[config.mk]
export PLATFORM = asap7
export DESIGN_NAME = fp_result_queue
export DESIGN_NICKNAME = d
export VERILOG_FILES = /design/src/rtl/float_type.sv /design/src/rtl/fp_classify.sv /design/src/rtl/fp_result_queue.sv
export SDC_FILE = /design/constraint.sdc
export NUM_CORES = 1
export LEC_CHECK = 0
export ABC_AREA = 1
export BUFFER_PORTS_ARGS = -buffer_cell BUFx4_ASAP7_75t_R
export CAP_MARGIN = 10
export CORE_UTILIZATION = 40
export CORNER = TC
export DETAILED_ROUTE_END_ITERATION = 8
export SLEW_MARGIN = 20
export SYNTH_ARGS = -nofsm -noshare
export SYNTH_HDL_FRONTEND = slang
export SYNTH_SLANG_ARGS = --single-unit
[constraint.sdc]
# times in ps, capacitances in fF
create_clock -name clk -period 440 [get_ports clk]
set_input_delay 44 -clock clk [delete_from_list [all_inputs] [get_ports clk]]
set_output_delay 44 -clock clk [all_outputs]
set_load 2 [all_outputs]
[src/rtl/float_type.sv]
// float_type: shared FP32 result types for the multiplier capture path.
//   type_of_float : classification of an FP32 bit pattern
//   fq_entry_t    : one queued result {result, flags {N,O,U}, class}
//   FQ_U/FQ_O/FQ_N: bit positions of the flags inside fq_entry_t.flags
package float_type;

  typedef enum logic [2:0] {
    ZERO              = 3'd0,
    denormalized      = 3'd1,
    normalized        = 3'd2,
    positive_infinity = 3'd3,
    negative_infinity = 3'd4,
    NaN               = 3'd5
  } type_of_float;

  typedef struct packed {
    logic [31:0]  result;
    logic [2:0]   flags;
    type_of_float cls;
  } fq_entry_t;

  localparam int unsigned FQ_U = 0;
  localparam int unsigned FQ_O = 1;
  localparam int unsigned FQ_N = 2;

endpackage

[src/rtl/fp_classify.sv]
// fp_classify: purely combinational FP32 bit-pattern classifier.
//   fp_in  : 32-bit IEEE-754 single-precision pattern
//   fp_cls : resulting type_of_float
module fp_classify
  import float_type::*;
(
  input  logic [31:0]  fp_in,
  output type_of_float fp_cls
);

  logic        sign_w;
  logic [7:0]  exp_w;
  logic [22:0] mant_w;

  assign sign_w = fp_in[31];
  assign exp_w  = fp_in[30:23];
  assign mant_w = fp_in[22:0];

  always_comb begin
    fp_cls = normalized;
    if (exp_w == 8'h00) begin
      fp_cls = (mant_w == '0) ? ZERO : denormalized;
    end else if (exp_w == 8'hFF) begin
      if (mant_w != '0) begin
        fp_cls = NaN;
      end else begin
        fp_cls = sign_w ? negative_infinity : positive_infinity;
      end
    end
  end

endmodule

[src/rtl/fp_result_queue.sv]
// fp_result_queue: capture FIFO behind the FP32 multiplier.
//   in_valid/in_ready/in_result/in_u/in_o/in_n : upstream handshake + data
//   out_valid/out_ready/out_result/out_flags/out_class : head of queue
//     (head data reads as zero / ZERO while the queue is empty)
//   level      : occupancy, 0..DEPTH
//   clr_sticky : clears sticky flags (a same-cycle flagged accept wins)
//   sticky_*   : sticky exception flags
//   *_cnt      : saturating per-flag event counters
module fp_result_queue
  import float_type::*;
#(
  parameter int unsigned DEPTH = 4,
  parameter int unsigned CNT_W = 16
) (
  input  logic                     clk,
  input  logic                     rst,
  input  logic                     in_valid,
  output logic                     in_ready,
  input  logic [31:0]              in_result,
  input  logic                     in_u,
  input  logic                     in_o,
  input  logic                     in_n,
  output logic                     out_valid,
  input  logic                     out_ready,
  output logic [31:0]              out_result,
  output logic [2:0]               out_flags,
  output type_of_float             out_class,
  output logic [$clog2(DEPTH):0]   level,
  input  logic                     clr_sticky,
  output logic                     sticky_u,
  output logic                     sticky_o,
  output logic                     sticky_n,
  output logic [CNT_W-1:0]         unf_cnt,
  output logic [CNT_W-1:0]         ovf_cnt,
  output logic [CNT_W-1:0]         nan_cnt
);

  localparam int unsigned PW = $clog2(DEPTH);
  localparam int unsigned LW = PW + 1;
  localparam logic [LW-1:0] DEPTH_L = LW'(DEPTH);

  fq_entry_t           mem_q [DEPTH];
  fq_entry_t           mem_d [DEPTH];
  logic [PW-1:0]       wr_ptr_q, wr_ptr_d;
  logic [PW-1:0]       rd_ptr_q, rd_ptr_d;
  logic [LW-1:0]       level_q, level_d;
  logic [2:0]          sticky_q, sticky_d;
  logic [CNT_W-1:0]    unf_cnt_q, unf_cnt_d;
  logic [CNT_W-1:0]    ovf_cnt_q, ovf_cnt_d;
  logic [CNT_W-1:0]    nan_cnt_q, nan_cnt_d;

  logic                accept;
  logic                pop;
  logic [2:0]          in_flags;
  type_of_float        in_cls;
  fq_entry_t           wr_entry;
  fq_entry_t           head;

  fp_classify u_classify (
    .fp_in  (in_result),
    .fp_cls (in_cls)
  );

  function automatic logic [CNT_W-1:0] sat_inc(input logic [CNT_W-1:0] c,
                                               input logic en);
    return (en && (c != '1)) ? c + CNT_W'(1) : c;
  endfunction

  assign in_flags = {in_n, in_o, in_u};
  assign wr_entry = '{result: in_result, flags: in_flags, cls: in_cls};

  assign in_ready  = (level_q < DEPTH_L);
  assign out_valid = (level_q != '0);
  assign accept    = in_valid && in_ready;
  assign pop       = out_valid && out_ready;

  // The head slot is never overwritten while occupied (no push when full),
  // so a direct read of mem_q[rd_ptr_q] is stable until the next pop.
  assign head       = mem_q[rd_ptr_q];
  assign out_result = out_valid ? head.result : '0;
  assign out_flags  = out_valid ? head.flags  : '0;
  assign out_class  = out_valid ? head.cls    : ZERO;
  assign level      = level_q;

  assign sticky_u = sticky_q[FQ_U];
  assign sticky_o = sticky_q[FQ_O];
  assign sticky_n = sticky_q[FQ_N];
  assign unf_cnt  = unf_cnt_q;
  assign ovf_cnt  = ovf_cnt_q;
  assign nan_cnt  = nan_cnt_q;

  always_comb begin
    mem_d    = mem_q;
    wr_ptr_d = wr_ptr_q;
    rd_ptr_d = rd_ptr_q;
    level_d  = level_q;

    if (accept) begin
      mem_d[wr_ptr_q] = wr_entry;
      wr_ptr_d        = wr_ptr_q + PW'(1);
    end
    if (pop) begin
      rd_ptr_d = rd_ptr_q + PW'(1);
    end

    unique case ({accept, pop})
      2'b10:   level_d = level_q + LW'(1);
      2'b01:   level_d = level_q - LW'(1);
      default: level_d = level_q;
    endcase

    // Clear first, then OR in new flags so a same-cycle set wins.
    sticky_d = (clr_sticky ? 3'b000 : sticky_q) | (accept ? in_flags : 3'b000);

    unf_cnt_d = sat_inc(unf_cnt_q, accept && in_u);
    ovf_cnt_d = sat_inc(ovf_cnt_q, accept && in_o);
    nan_cnt_d = sat_inc(nan_cnt_q, accept && in_n);
  end

  // Storage carries no reset; entries are only observable behind level_q.
  always_ff @(posedge clk) begin
    if (!rst) begin
      mem_q <= mem_d;
    end
  end

  always_ff @(posedge clk) begin
    if (rst) begin
      wr_ptr_q  <= '0;
      rd_ptr_q  <= '0;
      level_q   <= '0;
      sticky_q  <= '0;
      unf_cnt_q <= '0;
      ovf_cnt_q <= '0;
      nan_cnt_q <= '0;
    end else begin
      wr_ptr_q  <= wr_ptr_d;
      rd_ptr_q  <= rd_ptr_d;
      level_q   <= level_d;
      sticky_q  <= sticky_d;
      unf_cnt_q <= unf_cnt_d;
      ovf_cnt_q <= ovf_cnt_d;
      nan_cnt_q <= nan_cnt_d;
    end
  end

endmodule

==> results summary, run 1 <==
After detailed routing, the number of remaining DRC violations is 0. The average instance area after synthesis came out at about 0.13 um^2. The number of hold violations in the final report is 0. The parity-gate share of the synthesized area counting xor and xnor cells is 0.0146. Derived from the worst setup path, the maximum achievable clock frequency is 2390 MHz. The CTS tree is done. The deepest level of the CTS H-tree is 1.

The required time reported for the critical path endpoint is 396 ps. The die boundary height is about 22 um. IR analysis of the VDD net gives a maximum drop of between 2000 and 2500 uV.

The clock share of power came out at 0.265. By area the synthesized netlist is led by DFFHQNx1_ASAP7_75t_R, AO21x1_ASAP7_75t_R, NOR2x1_ASAP7_75t_R. The iteration-0 DRC count of the detailed router is 151. The flow ran to the end, and the final reports show no timing, DRC or antenna violations. For this run, the number of Yosys warnings is 1. The largest clock skew in the final design is 7.33 ps. The critical path data arrival time came out at 374 ps. The synthesized-area fraction occupied by ao, oa, aoi and oai cells is 0.270. The biggest area consumer among synthesized cells is DFFHQNx1_ASAP7_75t_R. Counting the buffers created by CTS gives 27. The combined area of the multi-input logic cells is 81.4 um^2.

The adder-cell share of the synthesized area came out at 0. For the worst-skew pair, the clock arrives at the later sink with an insertion delay of 102 ps. The min-delay analysis places its worst path in the category input port to register. Leaving out fill and tap cells, the most frequent cell in the layout is AO21x1_ASAP7_75t_R. The total negative slack came out at 0 ps. Of the total power, the share spent switching nets is 0.279. The repair_antennas step left the layout with diodes totalling 0.

The final layout net count came out at 1426. The HPWL reported at the end of detailed placement is 2.06 mm. The total routing usage reported by global routing came out at 0.0853. After filler insertion, the fill cell instance count of the layout stands at between 2000 and 2500. The element type at the critical path end is an output pin.

The maximum buffer depth of the clock tree is 3. The overall routed net length is 3.29 mm. The iteration count of the initial detailed-routing pass came out at 3. The average wire length per cell after detail routing came out at between 2 and 2.5 um. The sequential group share of total power came out at 0.469. The initial utilization of the core area, before any placement, comes to 0.404. The library cells used most frequently in the layout, excluding fill and tap cells, are AO21x1_ASAP7_75t_R, NOR2x1_ASAP7_75t_R, DFFHQNx1_ASAP7_75t_R. The tree is rooted in a BUFx4_ASAP7_75t_R.

The netlist uses 36 different library cells. The number of setup violations in the final report is 0. The area share of the leading cell type in the synthesized netlist came out at 0.398. The via total after detailed routing came out at 10612.

Registers take 61.3 um^2. In this run the power density over the cells is 10600 nW/um^2. For this run, the leading register cell type out of synthesis is DFFHQNx1_ASAP7_75t_R. Synthesis produced a netlist with a net count of 1247.

The number of max-slew violations in the final report is 0. The count of maximum capacitance violations came out at 0. The largest individual stage delay along the critical path comes from the cell DFFHQNx2_ASAP7_75t_R. The area of the placeable core is 380 um^2.

The critical path class is register to output pin. In the finished design, the share of the clock period the worst path needs comes to 0.951. After global routing the overflow that remains totals 0.

The maximum number of pins on one net before global-route repair is 78. The transition at the pin with the smallest max-transition slack came out at between 150 and 200 ps. The last weighted congestion value of the routability-driven placer is 0.553. The via count of the first global-routing pass is just over 10000. By area, the combinational part of the netlist is dominated by compound AO/OA/AOI/OAI gates. On the critical path the largest part of the delay comes from buffers and inverters. The clock transition at the registers of the reported paths came out at about 15 ps.

Using the TritonRoute via totals, the vias-per-cell ratio works out to 6.84. In this run the count of I/O pins placed on the die edge is 134. The buffers plus inverters on the worst setup path came out at 3. Synthesis handed over a netlist of 1207 instances. The final antenna-violating net count came out at 0. The switching power came out at 0.530 mW. Of the synthesized area, sequential elements account for 0.398. The reported leakage power came out at 154 nW. The floorplan die width came out at 21.6 um. In this run, synthesis produced a sequential element count of 210. The signal on the critical path passes through INVx2, BUFx6f, AO21x1, AO21x1, AOI21x1, BUFx4.

The simple-gate share of the synthesized area came out at 0.244. The cell row count came out at 72. The placed instance area came out at 167 um^2. The fraction of registers with async set or reset after synthesis is 0. CTS saw 210 sinks. The relative max-transition margin is 0.501.

The largest incremental delay on the critical path is between 60 and 70 ps. The part of the power in combinational logic came out at 0.266. The finished cells cover 179 um^2. The number of buffer cells added on primary ports is 133. Setup repair after global routing left no endpoint under its margin. The minimum period implied by the final worst setup slack came out at roughly 420 ps. The die area came out at 467 um^2.

The startpoint class of the critical path is a register. The post-synthesis to final-layout area growth is 16.7%. Along the worst path, the maximum fanout reaches 49. The cell that appears most often on the critical path is AO21x1_ASAP7_75t_R.

In the final layout, the share of cells above drive strength 1 is 0.260. The first-pass GRT wire length came out at 5.19 mm. In this run the cell area of the synthesized design comes to 154 um^2. The internal power of the cells is approximately 1.4 mW.
## synth_stat cells, types with 2 or more instances
cell	count
AO21x1_ASAP7_75t_R	300
NOR2x1_ASAP7_75t_R	225
DFFHQNx1_ASAP7_75t_R	210
INVx1_ASAP7_75t_R	87
AOI21x1_ASAP7_75t_R	80
NAND2x1_ASAP7_75t_R	57
OAI21x1_ASAP7_75t_R	32
BUFx2_ASAP7_75t_R	31
BUFx3_ASAP7_75t_R	26
AND2x2_ASAP7_75t_R	17
AND3x1_ASAP7_75t_R	16
NAND3x1_ASAP7_75t_R	15
XOR2x2_ASAP7_75t_R	14
INVx2_ASAP7_75t_R	12
OA21x2_ASAP7_75t_R	12
BUFx4f_ASAP7_75t_R	9
NOR3x1_ASAP7_75t_R	8
NOR2x2_ASAP7_75t_R	7
NAND2x2_ASAP7_75t_R	6
AND3x2_ASAP7_75t_R	5
AND4x1_ASAP7_75t_R	5
BUFx6f_ASAP7_75t_R	5
NAND3x2_ASAP7_75t_R	4
OR3x1_ASAP7_75t_R	4
OR4x1_ASAP7_75t_R	4
NOR3x2_ASAP7_75t_R	3
OR2x2_ASAP7_75t_R	3
AOI211x1_ASAP7_75t_R	2
## timing repair
item	CTS	global route
resized for setup	0	4
setup buffers	0	0
hold endpoints to repair	167	0
hold buffers	76	0
endpoints found under the setup margin	0	29
## cell type report
class,instances,share of cell area
Clock buffer,49,0.0394
Multi-Input combinational cell,824,0.454
Timing Repair Buffer,222,0.115
Tap cell,144,0.0234
Sequential cell,210,0.342
Clock inverter,1,0.000406
Inverter,101,0.0263
## logic make-up (layout without fill, tap and decap cells)
kind of cell | count (synthesis) | after routing
AOI/OAI and AO/OA | 429 | 429
xor gates and xnor gates | 14 | 14
and+or+nand+nor | 381 | 381
buffers and inverters | 173 | 373
DFF | 210 | 210
## routing by layer
layer / wire length, um / GRT usage
M7: 0 / 0
M6: 0 / 0
M5: 92 / 0.0183
M4: 272 / 0.0240
M3: 1530 / 0.170
M2: 1400 / 0.203
## power groups by stage
stage	combinational [mW]	clock [mW]	sequential, mW
floorplan	0.400	0	0.902
global placement	0.492	0	0.910
detailed placement	0.494	0	0.909
CTS	0.509	0.514	0.892
global route	0.533	0.534	0.899
finish	0.506	0.504	0.892
## per-stage QoR
| stage | power, mW | setup WS, ps | util | hold slack [ps] | std cells |
|---|---|---|---|---|---|
| floorplan | 1.30 | 163 | - | 52.2 | 1207 |
| global placement | 1.40 | 113 | 0.438 | 56.1 | 1425 |
| detailed placement | 1.40 | 111 | 0.438 | 56.7 | 1425 |
| CTS | 1.91 | 0.0311 | 0.472 | 1.76 | 1551 |
| global route | 1.97 | 0.993 | 0.472 | 2.17 | 1551 |
| finish | 1.90 | 21.6 | 0.472 | 7.06 | 1551 |
## registers in the layout, indices dropped and copies added (netlist names)
register  cells
sticky_q      3
wr_ptr_q      2
mem_q       152
unf_cnt      16
ovf_cnt      16
level         3
rd_ptr_q      2
nan_cnt      16
## final timing paths
path	slack, ps	startpoint	cells after the start	to
setup / recovery	22	rd_ptr_q[1]	6	out_result[19]
hold / removal	7	out_ready	4	level[2]
setup reg to reg	119	level[2]	4	ovf_cnt[6]
hold reg to reg	56	unf_cnt[5]	1	unf_cnt[5]
## worst register-to-register path, stage by stage (launching register included)
cell                  delay [ps]
DFFHQNx2_ASAP7_75t_R          81
AND3x1_ASAP7_75t_R            77
OAI21x1_ASAP7_75t_R           85
AND2x2_ASAP7_75t_R            50
NOR2x1_ASAP7_75t_R            12
Note: power is estimated with default switching activity, not from simulation.
==> run 2, diff against run 1 <==
--- a/config.mk
+++ b/config.mk
@@ -8,6 +8,7 @@
 export ABC_AREA = 1
 export BUFFER_PORTS_ARGS = -buffer_cell BUFx4_ASAP7_75t_R
 export CAP_MARGIN = 10
+export CORE_MARGIN = 2.5
 export CORE_UTILIZATION = 40
 export CORNER = TC
 export DETAILED_ROUTE_END_ITERATION = 8
==> run 2 against run 1 <==
  * Worst setup slack improved by 1.5 ps
  * Flip-flop and latch count is the same
  * Clock skew shrank 0.90 ps
  * Largest power group unchanged
==> results summary, run 2 (same netlist as run 1, synthesis figures left out) <==
The number of max-slew violations in the final report was 0. The deepest level of the CTS H-tree came out at 1. Measured along the x axis, the die boundary spans 24.6 um. The iteration-0 DRC count of the detailed router came out at 216.

In this run the remaining antenna-violating nets after routing total 0. The last weighted congestion value of the routability-driven placer is 0.526. The average wire length per cell after detail routing is 2.17 um.

The total inserted antenna cells came out at 0. STA puts the critical path data arrival time at 373 ps. The sequential group share of total power is 0.481. The floorplan step set the die height to 24.6 um. The worst setup path is of the register to output pin kind. The final layout net count came out at 1430. The via count of the first global-routing pass was 9770. Entering global routing, the biggest net connects 78 pins. The total routing usage reported by global routing came out at 0.0648. The largest incremental delay on the critical path came out at slightly below 80 ps. After detailed routing, the number of remaining DRC violations is 0.

The worst setup path is launched from a register. The reported leakage power is 154 nW. The floorplan step defined a die boundary enclosing 605 um^2. The share of post-route cells with drive strength above 1 came out at 0.260.

The pre-CTS setup slack came out at about 90 ps. The tree is rooted in a BUFx4_ASAP7_75t_R. The area of the placeable core is 375 um^2. The clock sink count came out at 210.

The fraction of power spent switching nets came out at 0.282. The number of buffer cells added on primary ports is ~130. The library cell used most frequently in the layout, excluding fill and tap cells, is AO21x1_ASAP7_75t_R. The number of setup violations in the final report is 0. The total negative slack came out at 0 ps.

The biggest fanout along the worst timing path is 77. The via total after detailed routing is 10476. From synthesis to final layout, the design area changed by 16.4%. The worst-case setup margin in the final layout is 23.0 ps. The HPWL reported at the end of detailed placement is 2.19 mm. The signal on the critical path passes through BUFx4, AO21x1, AO21x1, AOI21x1, BUFx4. After layout, the minimum clock period comes to 417 ps. In the finished design, the share of the clock period the worst path needs comes to 0.948.

The sequential cells in the finished layout cover a total of 61.3 um^2. TritonCTS built the clock tree. The clock share of power is 0.245. The number of top-level pins is 134. The number of filler instances in the final layout is 1941. Setup repair after global routing left no endpoint under its margin. Across the run, the number of max-cap violations was 0. The overall routed net length is 3.36 mm. The maximum VDD drop came out at 3020 uV. The flow ran to the end, and the final reports show no timing, DRC or antenna violations. The cell row count came out at about 70.

The clock network latency to the later pin of the worst-skew pair is 99 ps. The maximum buffer depth of the clock tree is 3. The top achievable clock speed came out at 2400 MHz. The combined area of the multi-input logic cells is 81.4 um^2. The iteration count of the initial detailed-routing pass is 4. The initial utilization of the core area, before any placement, comes to 0.410. The detail-routed via count per cell is 6.77. The worst setup path is captured at an output pin. The number of hold violations in the final report was 0. The flip-flop count of the largest register after layout came out at approximately 150. The library cells used most frequently in the layout, excluding fill and tap cells, are AO21x1_ASAP7_75t_R, NOR2x1_ASAP7_75t_R, DFFHQNx1_ASAP7_75t_R.

Clock-pin slew was measured on the worst setup and hold paths at about 16 ps. The overall overflow remaining after global route came out at 0. The total CTS buffers is 27.

The worst min-delay path category is input port to register. The worst pin sits at a relative slew slack of 0.439. The part of the power in combinational logic is 0.274. In this run the power spent charging and discharging nets is 0.523 mW. The internal power of the cells totals 1.33 mW. At the pin with the least slew margin, the transition time is 179 ps. The most flop-heavy register is mem_q. For the final database, setup skew stands at 6.43 ps. On the critical path, the stage with the largest delay is an instance of BUFx4_ASAP7_75t_R. The required time reported for the critical path endpoint is 396 ps.

The first global-routing pass estimated approximately 5.2 mm of wire. Power spread over the standard cell area amounts to roughly 10000 nW/um^2.
## run 2: power groups by stage
stage          clock (mW)  combinational, mW  sequential [mW]
6_report            0.454              0.507            0.892
5_1_grt             0.481              0.536            0.899
4_1_cts             0.461              0.511            0.892
3_5_place_dp            0              0.496            0.909
3_3_place_gp            0              0.495            0.909
2_1_floorplan           0              0.400            0.902
## run 2: critical path, delay by kind of cell (launching register included)
family	cells	cell delay [ps]
buffers and inverters	2	107
DFF	1	63
AOI/OAI and AO/OA	3	83
## run 2: per-layer routing
metal	track usage	vias to the layer above	wire length, um
M1	-	4333	-
M2	0.150	5641	1410
M3	0.123	400	1510
M4	0.0291	102	318
M5	0.0148	0	121
M6	0	0	0
M7	0	-	0
## run 2: final timing paths
check | end | slack (ps) | start | depth (start not counted)
min reg2reg | unf_cnt[5] | 56 | unf_cnt[5] | 1
max reg2reg | ovf_cnt[2] | 113 | level[2] | 5
max | out_class[2] | 23 | rd_ptr_q[1] | 5
min | unf_cnt[1] | 6 | rst | 3
## run 2: stage by stage
step	power, mW	hold slack, ps	cell area, um^2	util	instances
global placement	1.40	56.2	167	0.445	1426
floorplan	1.30	52.2	154	-	1207
finish	1.85	5.57	179	0.477	1548
global route	1.92	0.114	179	0.477	1548
CTS	1.86	1.49	179	0.476	1545
detailed placement	1.41	56.3	167	0.445	1426
## run 2: layout make-up
type | instances | area share
well taps | 142 | 0.0232
clock buffers | 43 | 0.0334
repair buffers | 226 | 0.117
flip-flops and latches | 210 | 0.343
clock inverters | 2 | 0.00220
multi-input cells | 824 | 0.455
inverters | 101 | 0.0264
## run 2: repair_timing
action,CTS,global route
resized for setup,3,2
cloned,0,0
hold endpoints to repair,167,0
setup buffers,0,3
setup endpoints to repair,7,22
hold buffers,74,0
